--- config.mk ---
export PLATFORM = asap7
export DESIGN_NAME = fetch_arbiter
export DESIGN_NICKNAME = d
export VERILOG_FILES = /design/src/rtl/fetch_arbiter.sv
export SDC_FILE = /design/constraint.sdc
export NUM_CORES = 1
export LEC_CHECK = 0
export BUFFER_PORTS_ARGS = -buffer_cell BUFx2_ASAP7_75t_R
export CAP_MARGIN = 25
export CORE_MARGIN = 1.2
export CORE_UTILIZATION = 51
export CORNER = BC
export CTS_BUF_LIST = BUFx2_ASAP7_75t_R BUFx4_ASAP7_75t_R BUFx8_ASAP7_75t_R
export CTS_CLUSTER_SIZE = 14
export DETAILED_ROUTE_END_ITERATION = 10
export GPL_ROUTABILITY_DRIVEN = 0
export PLACE_DENSITY_LB_ADDON = 0.1
export SYNTH_ARGS = -nofsm -noshare
export SYNTH_HDL_FRONTEND = slang
export SYNTH_SLANG_ARGS = --single-unit
export TNS_END_PERCENT = 1
--- constraint.sdc ---
# times in ps, capacitances in fF
create_clock -name clk -period 240 [get_ports clk]
set_clock_uncertainty 15 [all_clocks]
set_input_delay 48 -clock clk [delete_from_list [all_inputs] [get_ports clk]]
set_output_delay 48 -clock clk [all_outputs]
set_load 10 [all_outputs]
--- src/rtl/fetch_arbiter.sv ---
// fetch_arbiter: shares one cache-to-memory fetch channel among N_REQ requesters
// (0 = read controller, 1 = write controller) with round-robin arbitration and
// a single fetch outstanding at a time.
//
// Ports:
//   clk, rst_n          clock; rst_n is a synchronous ACTIVE-HIGH reset (1 = reset)
//   req_fetch_req       per-requester request
//   req_fetch_cmd/tag/addr  per-requester payload, requester i in slice i
//   req_fetch_gnt       grant routed to the owner (combinational from m_fetch_gnt)
//   req_fetch_done      done routed to the owner (combinational from m_fetch_done)
//   m_fetch_req         memory-side request, high while in REQ
//   m_fetch_cmd/tag/addr/src  latched payload and owner id
//   m_fetch_gnt/done    memory accept / completion
//   busy                registered state != IDLE
//   timeout_err         sticky watchdog flag, cleared only by reset
module fetch_arbiter #(
  parameter int unsigned N_REQ      = 2,
  parameter int unsigned ADDR_WIDTH = 32,
  parameter int unsigned LIST_DEPTH = 4,
  parameter int unsigned TIMEOUT    = 1024,
  localparam int unsigned TAG_W     = $clog2(LIST_DEPTH),
  localparam int unsigned SRC_W     = (N_REQ > 1) ? $clog2(N_REQ) : 1
) (
  input  logic                        clk,
  input  logic                        rst_n,
  input  logic [N_REQ-1:0]            req_fetch_req,
  input  logic [2*N_REQ-1:0]          req_fetch_cmd,
  input  logic [TAG_W*N_REQ-1:0]      req_fetch_tag,
  input  logic [ADDR_WIDTH*N_REQ-1:0] req_fetch_addr,
  output logic [N_REQ-1:0]            req_fetch_gnt,
  output logic [N_REQ-1:0]            req_fetch_done,
  output logic                        m_fetch_req,
  output logic [1:0]                  m_fetch_cmd,
  output logic [TAG_W-1:0]            m_fetch_tag,
  output logic [ADDR_WIDTH-1:0]       m_fetch_addr,
  output logic [SRC_W-1:0]            m_fetch_src,
  input  logic                        m_fetch_gnt,
  input  logic                        m_fetch_done,
  output logic                        busy,
  output logic                        timeout_err
);

  localparam int unsigned CNT_W = (TIMEOUT > 0) ? $clog2(TIMEOUT + 1) : 1;

  typedef enum logic [1:0] {IDLE, REQ, BUSY} state_t;

  state_t                  state;
  logic [SRC_W-1:0]        rr_ptr;
  logic [SRC_W-1:0]        owner;
  logic [CNT_W-1:0]        wd_cnt;
  logic [SRC_W-1:0]        next_ptr;

  logic                    pick_valid;
  logic [SRC_W-1:0]        pick_idx;
  logic [1:0]              pick_cmd;
  logic [TAG_W-1:0]        pick_tag;
  logic [ADDR_WIDTH-1:0]   pick_addr;

  assign m_fetch_src = owner;
  assign next_ptr    = SRC_W'((32'(owner) + 32'd1) % N_REQ);

  // Round-robin pick: first requester at distance d from rr_ptr, wrapping.
  always_comb begin
    pick_valid = 1'b0;
    pick_idx   = '0;
    pick_cmd   = '0;
    pick_tag   = '0;
    pick_addr  = '0;
    for (int unsigned d = 0; d < N_REQ; d++) begin
      for (int unsigned i = 0; i < N_REQ; i++) begin
        if (!pick_valid && req_fetch_req[i] &&
            ((32'(rr_ptr) + d) % N_REQ) == i) begin
          pick_valid = 1'b1;
          pick_idx   = SRC_W'(i);
          pick_cmd   = req_fetch_cmd[2*i +: 2];
          pick_tag   = req_fetch_tag[TAG_W*i +: TAG_W];
          pick_addr  = req_fetch_addr[ADDR_WIDTH*i +: ADDR_WIDTH];
        end
      end
    end
  end

  // Route memory gnt/done to the owner; events outside their valid state are dropped.
  always_comb begin
    req_fetch_gnt  = '0;
    req_fetch_done = '0;
    for (int unsigned i = 0; i < N_REQ; i++) begin
      if (SRC_W'(i) == owner) begin
        req_fetch_gnt[i]  = (state == REQ) && m_fetch_gnt;
        req_fetch_done[i] = ((state == REQ) && m_fetch_gnt && m_fetch_done) ||
                            ((state == BUSY) && m_fetch_done);
      end
    end
  end

  // Control FSM with registered payload, flags and watchdog.
  always_ff @(posedge clk) begin
    if (rst_n) begin
      state        <= IDLE;
      rr_ptr       <= '0;
      owner        <= '0;
      m_fetch_req  <= 1'b0;
      m_fetch_cmd  <= '0;
      m_fetch_tag  <= '0;
      m_fetch_addr <= '0;
      busy         <= 1'b0;
      wd_cnt       <= '0;
      timeout_err  <= 1'b0;
    end else begin
      case (state)
        IDLE: begin
          if (pick_valid) begin
            state        <= REQ;
            owner        <= pick_idx;
            m_fetch_cmd  <= pick_cmd;
            m_fetch_tag  <= pick_tag;
            m_fetch_addr <= pick_addr;
            m_fetch_req  <= 1'b1;
            busy         <= 1'b1;
          end
        end
        REQ: begin
          if (m_fetch_gnt) begin
            m_fetch_req <= 1'b0;
            if (m_fetch_done) begin
              state  <= IDLE;
              busy   <= 1'b0;
              rr_ptr <= next_ptr;
            end else begin
              state  <= BUSY;
              wd_cnt <= '0;
            end
          end
        end
        BUSY: begin
          // Saturating watchdog; the FSM keeps waiting for done after it fires.
          if (TIMEOUT != 0) begin
            if (32'(wd_cnt) < TIMEOUT) begin
              wd_cnt <= wd_cnt + CNT_W'(1);
            end
            if (32'(wd_cnt) + 32'd1 == TIMEOUT) begin
              timeout_err <= 1'b1;
            end
          end
          if (m_fetch_done) begin
            state  <= IDLE;
            busy   <= 1'b0;
            rr_ptr <= next_ptr;
          end
        end
        default: begin
          state       <= IDLE;
          m_fetch_req <= 1'b0;
          busy        <= 1'b0;
        end
      endcase
    end
  end

endmodule

==> qor.txt, run 1 <==
Status = complete, but fails checks
Violated checks = setup timing
CP Launch Type = flop
Clk root buf = BUFx2
Max Root-Sink Buffers = 2
First-pass GRT wire length = 1400 um
CTS Sinks = 54
Largest net degree at the start of global routing = 47
Initial drt markers = 83
HPWL after detailed placement = 658 um
Slew HR = 73.1%
Max Slew Vio Count = 0
Synth area leaders = DFFHQNx1, AO32x1, OA21x2
CP max FO = 4
Remaining routing DRC violations = 0
Setup TNS = -2.41 ps
H-tree lvl count = 2
Largest family of logic cells by synthesized area = compound AO/OA/AOI/OAI gates
CTS tree = built
CP arrival = 179 ps
M2 Resource Use GR = 19.0%
XOR/XNOR Fraction of Synth Area = 0%
Worst path required time = 177 ps
DIE WIDTH = 11.2 um
Seq cells post-synth = 54
# nets final = 516
Vias/cell = 6.44
Post-synth cell types = 29
Post-DRT Antenna Nets = 0
Final worst slack = -2.41 ps
Commonest non-fill, non-tap cell in the layout = BUFx2
Via count = 3235
Worst Setup End Kind = output pin
Final instance area = 50.4 um^2
Number of fill cells = 441
Adder-Cell Fraction of Synth Area = 0%
Grt peak-use layer = M2
Total GRT Usage = 8.37%
Syn avg cell area = 0.125 um^2
Syn Nets = 396
Type of the tightest min-delay check = in -> reg
Routed WL per cell = 1.75 um
Area Growth Syn to Fin = 26.8%
Die area = 126 um^2
Highest clock rate = 4130 MHz
Final hold vios = 0
Synthesized area = 39.7 um^2
Core Region = 75.6 um^2
Leak Pwr = 28.8 nW
Register area share after synthesis = 39.6%
IO buf count = 121
Initial core utilization = 52.6%
Syn Inst Count = 318
Placement-stage cell area = 48.9 um^2
Fraction of final layout cells sized beyond drive strength 1 = 45.9%
Critical path type = reg -> out
Simple-Gate Fraction of Synth Area = 19.3%
Clock-pin slew on the worst setup and hold paths = 31 ps
Area leader, netlist = DFFHQNx1
Setup violations, final = 1
Commonest cells after routing, fill and taps aside = BUFx2, DFFHQNx1, INVx1
Fin crit share = 101%
# rows = 32
Syn. warnings = 1
Total gr overflow = 0
IO Count = 122
Final WL = 881 um
Die Ht = 11.2 um
Final min period = 242 ps
DRT Pass-1 Iters = 2
Compound-cell area share of the yosys netlist = 28.8%
RSZ-0062 raised after global routing = yes
M4 layer usage reported by global route = 2.28%
PD cells = 16100 nW/um^2
Inserted Clock Buffers = 5
N_diodes = 0
Clk Latency, worst-skew pair = 42 ps
Vias in the first global route = 3236
Max-cap violation count = 0
M3 Use GR = 16.0%
Worst IR Drop VDD = 4250 uV
Worst-Margin Slew = 85.9 ps
Top cell type's share of synthesized area = 39.6%
[final timing paths]
kind	startpoint	endpoint	slack (ps)	cells after the start
hold / removal	m_fetch_done	state[1]	9	3
hold reg to reg	timeout_err	timeout_err	23	1
setup reg to reg	state[1]	m_fetch_addr[26]	34	5
setup / recovery	state[1]	req_fetch_done[1]	-2	5
[metal layers]
layer / share of wire [%] / routed length (um)
M5: 7.8 / 69
M3: 45 / 396
M2: 38 / 339
M6: 0 / 0
M7: 0 / 0
M4: 8.5 / 75
[timing repair]
item                                   CTS  global route
endpoints found under the hold margin    1             0
hold buffers                             1             0
pin swaps                                2             2
resized for setup                        9             4
setup endpoints to repair                4             4
setup buffers                            4             2
[stage by stage]
stage	power, mW	setup slack, ps	std cells	hold slack (ps)	util (%)
floorplan	0.626	17.2	318	20.3	-
global placement	0.682	17.3	488	21.4	64.8
detailed placement	0.684	16.0	488	21.7	64.8
CTS	0.816	-4.37	500	7.80	66.2
global route	0.835	-9.60	502	7.66	66.6
finish	0.813	-2.41	502	9.05	66.6
[final cells by class]
cell class / count / area, um^2 / area share (%)
inverters: 55 / 2.49 / 4.95
flip-flops and latches: 54 / 15.7 / 31.3
multi-input cells: 185 / 19.1 / 38.0
repair buffers: 137 / 10.6 / 21.1
clock buffers: 7 / 0.510 / 1.01
well taps: 64 / 1.87 / 3.71
[kinds of logic after synthesis]
logic type	Yosys count
AOI/OAI and AO/OA	103
and+or+nand+nor	82
DFF	54
buffers and inverters	79
[synthesized netlist by cell type]
cell      count
AO21x1        7
OA22x2        1
OR5x1         1
OA21x2       40
AOI211x1      3
BUFx3         3
AND5x1        2
AND4x1        1
OR4x1         4
AND3x2        1
AND3x1        3
NOR2x1       44
OAI21x1       6
OR3x1        13
INVx5         1
AND4x2        1
OR2x2         4
INVx1        52
BUFx2        13
NOR3x2        1
AO32x1       36
OA33x2        1
BUFx6f        8
AOI21x1       5
NAND3x1       1
INVx2         2
OA211x2       4
NAND2x1       6
DFFHQNx1     54
[flip-flops by register name (all words and copies together) (netlist names)]
name	count
state	2
m_fetch_tag	2
busy	1
m_fetch_req	1
timeout_err	1
m_fetch_src	1
m_fetch_cmd	2
wd_cnt	11
m_fetch_addr	32
rr_ptr	1
[report_power, final]
| part | internal [mW] | total [mW] | switching [mW] |
|---|---|---|---|
| clock network | 0.0391 | 0.138 | 0.0992 |
| logic | 0.109 | 0.282 | 0.173 |
| registers | 0.373 | 0.393 | 0.0195 |
| total | 0.521 | 0.813 | 0.292 |
[worst max-delay path, cell delays in order, from the launching register on]
cell and delay (ps):
DFFHQNx1 52, INVx5 8, OR3x1 23, AO21x2 22, NOR2x1 12, BUFx6f 19
No activity file was read; power rests on OpenSTA's default activity.
==> inputs of run 2 (changes only) <==
CORE_UTILIZATION = 45   (was 51)
SKIP_LAST_GASP = 1   (was default)
==> qor.txt, run 2 (synthesis results as in run 1) <==
Status = complete, but fails checks (unchanged)
Violated checks = setup timing (unchanged)
Commonest cells after routing, fill and taps aside = BUFx2, DFFHQNx1, INVx1 (unchanged)
Worst-Margin Slew = 86.8 ps (was 85.9 ps)
Final worst slack = -5.01 ps (was -2.41 ps)
DRT Pass-1 Iters = 3 (was 2)
Worst Setup End Kind = output pin (unchanged)
Clk Latency, worst-skew pair = 44 ps (was 42 ps)
Vias/cell = 6.28 (was 6.44)
Inserted Clock Buffers = 5 (unchanged)
M2 WL = 340 um (was 339 um)
Initial core utilization = 46.3% (was 52.6%)
Setup TNS = -13.2 ps (was -2.41 ps)
Max Root-Sink Buffers = 2 (unchanged)
Post-DRT Antenna Nets = 0 (unchanged)
Final min period = 245 ps (was 242 ps)
Critical path type = reg -> out (unchanged)
Final Power = 824 uW (was 813 uW)
Largest net degree at the start of global routing = 42 (was 47)
Worst path required time = 177 ps (about the same)
First-pass GRT wire length = 1410 um (was 1400 um)
Clock-pin slew on the worst setup and hold paths = 36 ps (was 31 ps)
Placed Cells incl. Taps = 493 (was 488)
Total GRT Usage = 7.63% (was 8.37%)
Reg area = 15.7 um^2 (unchanged)
Routed WL per cell = 1.72 um (was 1.75 um)
Vias in the first global route = 3178 (was 3236)
Max reg flops = 32 (unchanged)
Top Registers = m_fetch_addr x32, wd_cnt x11 (unchanged)
Most flops, register = m_fetch_addr (unchanged)
Final hold vios = 0 (unchanged)
CP Launch Type = flop (unchanged)
Max Slew Vio Count = 0 (unchanged)
Max-cap violation count = 0 (unchanged)
CP max FO = 4 (unchanged)
CP arrival = 182 ps (was 179 ps)
Number of fill cells = 522 (was 441)
Fin crit share = 102% (was 101%)
CTS tree = built (unchanged)
HPWL after detailed placement = 667 um (was 658 um)
PD cells = 16300 nW/um^2 (was 16100 nW/um^2)
M3 wire len = 381 um (was 396 um)
N_diodes = 0 (unchanged)
Highest clock rate = 4080 MHz (was 4130 MHz)
Die Ht = 11.8 um (was 11.2 um)
Initial drt markers = 95 (was 83)
DIE WIDTH = 11.8 um (was 11.2 um)
Total gr overflow = 0 (unchanged)
Fraction of final layout cells sized beyond drive strength 1 = 46.3% (was 45.9%)
IO buf count = 121 (unchanged)
# rows = 34 (was 32)
CTS Sinks = 54 (unchanged)
Min Hold Slack = 5.96 ps (was 9.05 ps)
Leak Pwr = 28.6 nW (was 28.8 nW)
Final instance area = 50.5 um^2 (was 50.4 um^2)
Place WS = 16.3 ps (was 16.0 ps)
Post-route insts no fill = 509 (was 502)
# nets final = 518 (was 516)
Core Region = 85.8 um^2 (was 75.6 um^2)
IO Count = 122 (unchanged)
Commonest non-fill, non-tap cell in the layout = BUFx2 (unchanged)
Area Growth Syn to Fin = 27.0% (was 26.8%)
Post-layout util = 58.9% (was 66.6%)
Die area = 139 um^2 (was 126 um^2)
DR WL M4 = 103 um (was 75 um)
Final WL = 878 um (was 881 um)
Worst IR Drop VDD = 4520 uV (was 4250 uV)
Via count = 3194 (was 3235)
Placement-stage cell area = 49.1 um^2 (was 48.9 um^2)
Slew HR = 72.9% (was 73.1%)
Remaining routing DRC violations = 0 (unchanged)
Setup violations, final = 4 (was 1)
RSZ-0062 raised after global routing = yes (unchanged)
Type of the tightest min-delay check = in -> reg (unchanged)
Area occupied by multi-input gates = 19.1 um^2 (unchanged)
Clk root buf = BUFx2 (unchanged)
H-tree lvl count = 2 (unchanged)
==> run 2: cell types whose count changed in the layout (fill, tap and decap cells not counted) <==
cell	delta
BUFx6f	-4
BUFx2	+1
INVx4	+1
INVx3	+1
BUFx3	+4
==> run 2: area by class of cell <==
cell class | instances | area share, %
Multi-Input combinational cell | 185 | 37.9
Sequential cell | 54 | 31.2
Timing Repair Buffer | 139 | 20.9
Inverter | 55 | 4.94
Tap cell | 68 | 3.93
Clock buffer | 6 | 0.867
Clock inverter | 2 | 0.318
==> run 2: path summary, 6_finish.rpt <==
kind	slack, ps	start	cells past startpoint	endpoint
setup / recovery	-5	state[1]	5	req_fetch_done[1]
hold reg to reg	24	timeout_err	1	timeout_err
setup reg to reg	28	state[0]	6	m_fetch_tag[1]
hold / removal	6	m_fetch_done	3	state[1]
==> run 2: power by group <==
| group | leakage [nW] | switching (mW) | internal [mW] |
|---|---|---|---|
| registers | 8.76 | 0.0193 | 0.374 |
| logic | 19.4 | 0.173 | 0.108 |
| clock network | 0.375 | 0.110 | 0.0395 |
==> run 2: metal layers <==
metal  vias to the layer above  part of all wire (%)  global-route usage [%]
M7                           -                     0                       0
M6                           0                     0                       0
M5                           0                   5.9                    2.78
M4                          59                    12                    3.21
M3                         202                    43                    14.1
M2                        1590                    39                    17.5
M1                        1343                     -                       -
==> run 2: critical path: stages (launching register included) <==
cell and delay (ps):
DFFHQNx1 53, INVx5 8, OR3x1 23, AO21x2 22, NOR2x1 12, BUFx6f 19
==> run 2: what timing repair did <==
item	CTS	global route
pin swaps	2	2
cloned	0	0
resized for setup	5	0
endpoints found under the hold margin	1	0
endpoints found under the setup margin	4	4
setup buffers	5	2
hold buffers	1	0
==> inputs of run 3 (changes only) <==
ABC_AREA = 1   (was default)
==> qor.txt, run 3 <==
Seq cells post-synth = 54 (unchanged)
CTS Sinks = 54 (unchanged)
Switching share of power = 35.7% (was 36.7%)
Count leader, synth = INVx1 (was DFFHQNx1)
Reg area = 15.8 um^2 (was 15.7 um^2)
Area Growth Syn to Fin = 27.2% (was 27.0%)
Syn avg cell area = 0.123 um^2 (was 0.125 um^2)
Number of fill cells = 519 (was 522)
Top cell type's share of synthesized area = 37.8% (was 39.6%)
Worst IR Drop VDD = 3590 uV (was 4520 uV)
Initial core utilization = 46.1% (was 46.3%)
HPWL after detailed placement = 718 um (was 667 um)
Clock-pin slew on the worst setup and hold paths = 36 ps (about the same)
Vias/cell = 6.34 (was 6.28)
Final min period = 240 ps (was 245 ps)
DRT Pass-1 Iters = 3 (unchanged)
Top FF cell, synth = DFFHQNx1 (unchanged)
Asr flop ratio synth = 0% (unchanged)
Type of the tightest min-delay check = in -> reg (unchanged)
Synth area leaders = DFFHQNx1, AO22x1, OA21x2 (was DFFHQNx1, AO32x1, OA21x2)
IO buf count = 121 (unchanged)
N_diodes = 0 (unchanged)
CP Launch Type = flop (unchanged)
Total GRT Usage = 8.19% (was 7.63%)
Clk root buf = BUFx2 (unchanged)
Fin crit share = 100% (was 102%)
Max-cap violation count = 0 (unchanged)
Via count = 3362 (was 3194)
Synthesized area = 41.7 um^2 (was 39.7 um^2)
Routed WL per cell = 1.86 um (was 1.72 um)
CP arrival = 177 ps (was 182 ps)
Worst Setup End Kind = output pin (unchanged)
Area occupied by multi-input gates = 21.7 um^2 (was 19.1 um^2)
Commonest cells after routing, fill and taps aside = BUFx2, INVx1, DFFHQNx1 (was BUFx2, DFFHQNx1, INVx1)
Most frequent cells after synthesis = INVx1, DFFHQNx1, OA21x2, AND3x1, AO22x1 (was DFFHQNx1, INVx1, NOR2x1, OA21x2, AO32x1)
Sequential power share = 46.3% (was 47.7%)
Setup TNS = 0 ps (was -13.2 ps)
Max Slew Vio Count = 0 (unchanged)
# nets final = 539 (was 518)
Final hold vios = 0 (unchanged)
Vias in the first global route = 3396 (was 3178)
Leak Pwr = 31.3 nW (was 28.6 nW)
Slew HR = 66.7% (was 72.9%)
CP peak stage delay = 52 ps (was 53 ps)
Fraction of final layout cells sized beyond drive strength 1 = 44.8% (was 46.3%)
CTS tree = built (unchanged)
Syn Inst Count = 339 (was 318)
DIE WIDTH = 12.0 um (was 11.8 um)
Internal power = 534 uW (was 521 uW)
First-pass GRT wire length = 1590 um (was 1410 um)
Total gr overflow = 0 (unchanged)
CP max FO = 3 (was 4)
Largest net degree at the start of global routing = 47 (was 42)
PD cells = 15700 nW/um^2 (was 16300 nW/um^2)
Critical path type = reg -> out (unchanged)
Core Region = 90.3 um^2 (was 85.8 um^2)
Placed Cells incl. Taps = 516 (was 493)
RSZ-0062 raised after global routing = yes (unchanged)
Worst path required time = 177 ps (about the same)
Psw = 296 uW (was 303 uW)
Clock network power share = 18.2% (about the same)
Die Ht = 12.0 um (was 11.8 um)
Remaining routing DRC violations = 0 (unchanged)
Worst-Margin Slew = 106 ps (was 86.8 ps)
H-tree lvl count = 2 (unchanged)
Post-synth cell types = 27 (was 29)
Final worst slack = 0.0129 ps (was -5.01 ps)
Slowest stage cell, crit path = DFFHQNx2 (was DFFHQNx1)
Final WL = 988 um (was 878 um)
Top Registers = m_fetch_addr x32, wd_cnt x11 (unchanged)
Initial drt markers = 68 (was 95)
Cell mode on critical path = NOR2x1
Setup violations, final = 0 (was 4)
Status = finished, final reports clean (was complete, but fails checks)
Comb pwr share = 35.6% (was 34.1%)
Syn Nets = 417 (was 396)
Post-route insts no fill = 530 (was 509)
Die area = 145 um^2 (was 139 um^2)
Highest clock rate = 4170 MHz (was 4080 MHz)
IO Count = 122 (unchanged)
Post-DRT Antenna Nets = 0 (unchanged)
Most flops, register = m_fetch_addr (unchanged)
Syn. warnings = 1 (unchanged)
Register area share after synthesis = 37.8% (was 39.6%)
Place WS = 26.5 ps (was 16.3 ps)
CP cell instances = BUFx3 -> NOR2x1 -> INVx1 -> AO21x2 -> NOR2x1 -> BUFx6f (was INVx5 -> OR3x1 -> AO21x2 -> NOR2x1 -> BUFx6f)
Commonest non-fill, non-tap cell in the layout = BUFx2 (unchanged)
Inserted Clock Buffers = 5 (unchanged)
Area leader, netlist = DFFHQNx1 (unchanged)
Clk Latency, worst-skew pair = 43 ps (was 44 ps)
Max Root-Sink Buffers = 2 (unchanged)
# rows = 35 (was 34)
Max reg flops = 32 (unchanged)
-- run 3: final timing paths --
kind | to | depth (start not counted) | startpoint | slack, ps
setup / recovery | req_fetch_done[1] | 6 | state[1] | 0.01
hold / removal | rr_ptr | 2 | rst_n | 2
setup reg to reg | m_fetch_addr[23] | 8 | state[1] | 14
hold reg to reg | timeout_err | 1 | timeout_err | 23
-- run 3: through the flow --
| step | util, % | power, mW | instance area (um^2) | hold slack (ps) |
|---|---|---|---|---|
| 2_1_floorplan | - | 0.620 | 41.7 | 20.3 |
| 3_3_place_gp | 57.1 | 0.686 | 51.6 | 21.6 |
| 3_5_place_dp | 57.1 | 0.687 | 51.6 | 22.2 |
| 4_1_cts | 58.5 | 0.833 | 52.8 | 2.80 |
| 5_1_grt | 58.7 | 0.853 | 53.0 | 0.698 |
| 6_report | 58.7 | 0.831 | 53.0 | 2.18 |
-- run 3: area by class of cell --
class	count	share of cell area [%]
clock buffers	6	1.02
flip-flops and latches	54	29.8
repair buffers	134	19.1
well taps	70	3.85
inverters	61	5.36
multi-input cells	205	40.9
-- run 3: worst max-delay path: cells and delay by family, from the launching register on --
family                 cells  cell delay (ps)
DFF                        1               52
and+or+nand+nor            2               18
buffers and inverters      3               44
AOI/OAI and AO/OA          1               21
-- run 3: logic make-up after synthesis --
kind of cell | share of synthesized area, %
AO/OA/AOI/OAI | 28.7
AND/OR/NAND/NOR | 22.8
buffers and inverters | 10.2
flip-flops | 37.8
XOR/XNOR | 0.420
-- run 3: layer usage --
layer,GRT usage (%),wire [um],part of all wire [%]
M2,17.7,392,40
M6,0,0,0
M3,14.3,414,42
M7,0,0,0
M4,4.14,97,9.8
M5,4.38,83,8.4
-- run 3: repair_timing --
action / CTS / global route
hold buffers: 0 / 0
setup buffers: 6 / 2
resized for setup: 7 / 1
pin swaps: 3 / 1
setup endpoints to repair: 2 / 4
-- run 3: power groups by stage --
stage	Clock, mW	Sequential (mW)	Combinational [mW]
global placement	0	0.397	0.289
finish	0.151	0.384	0.296
detailed placement	0	0.397	0.290
floorplan	0	0.396	0.224
CTS	0.153	0.384	0.295
global route	0.160	0.386	0.307
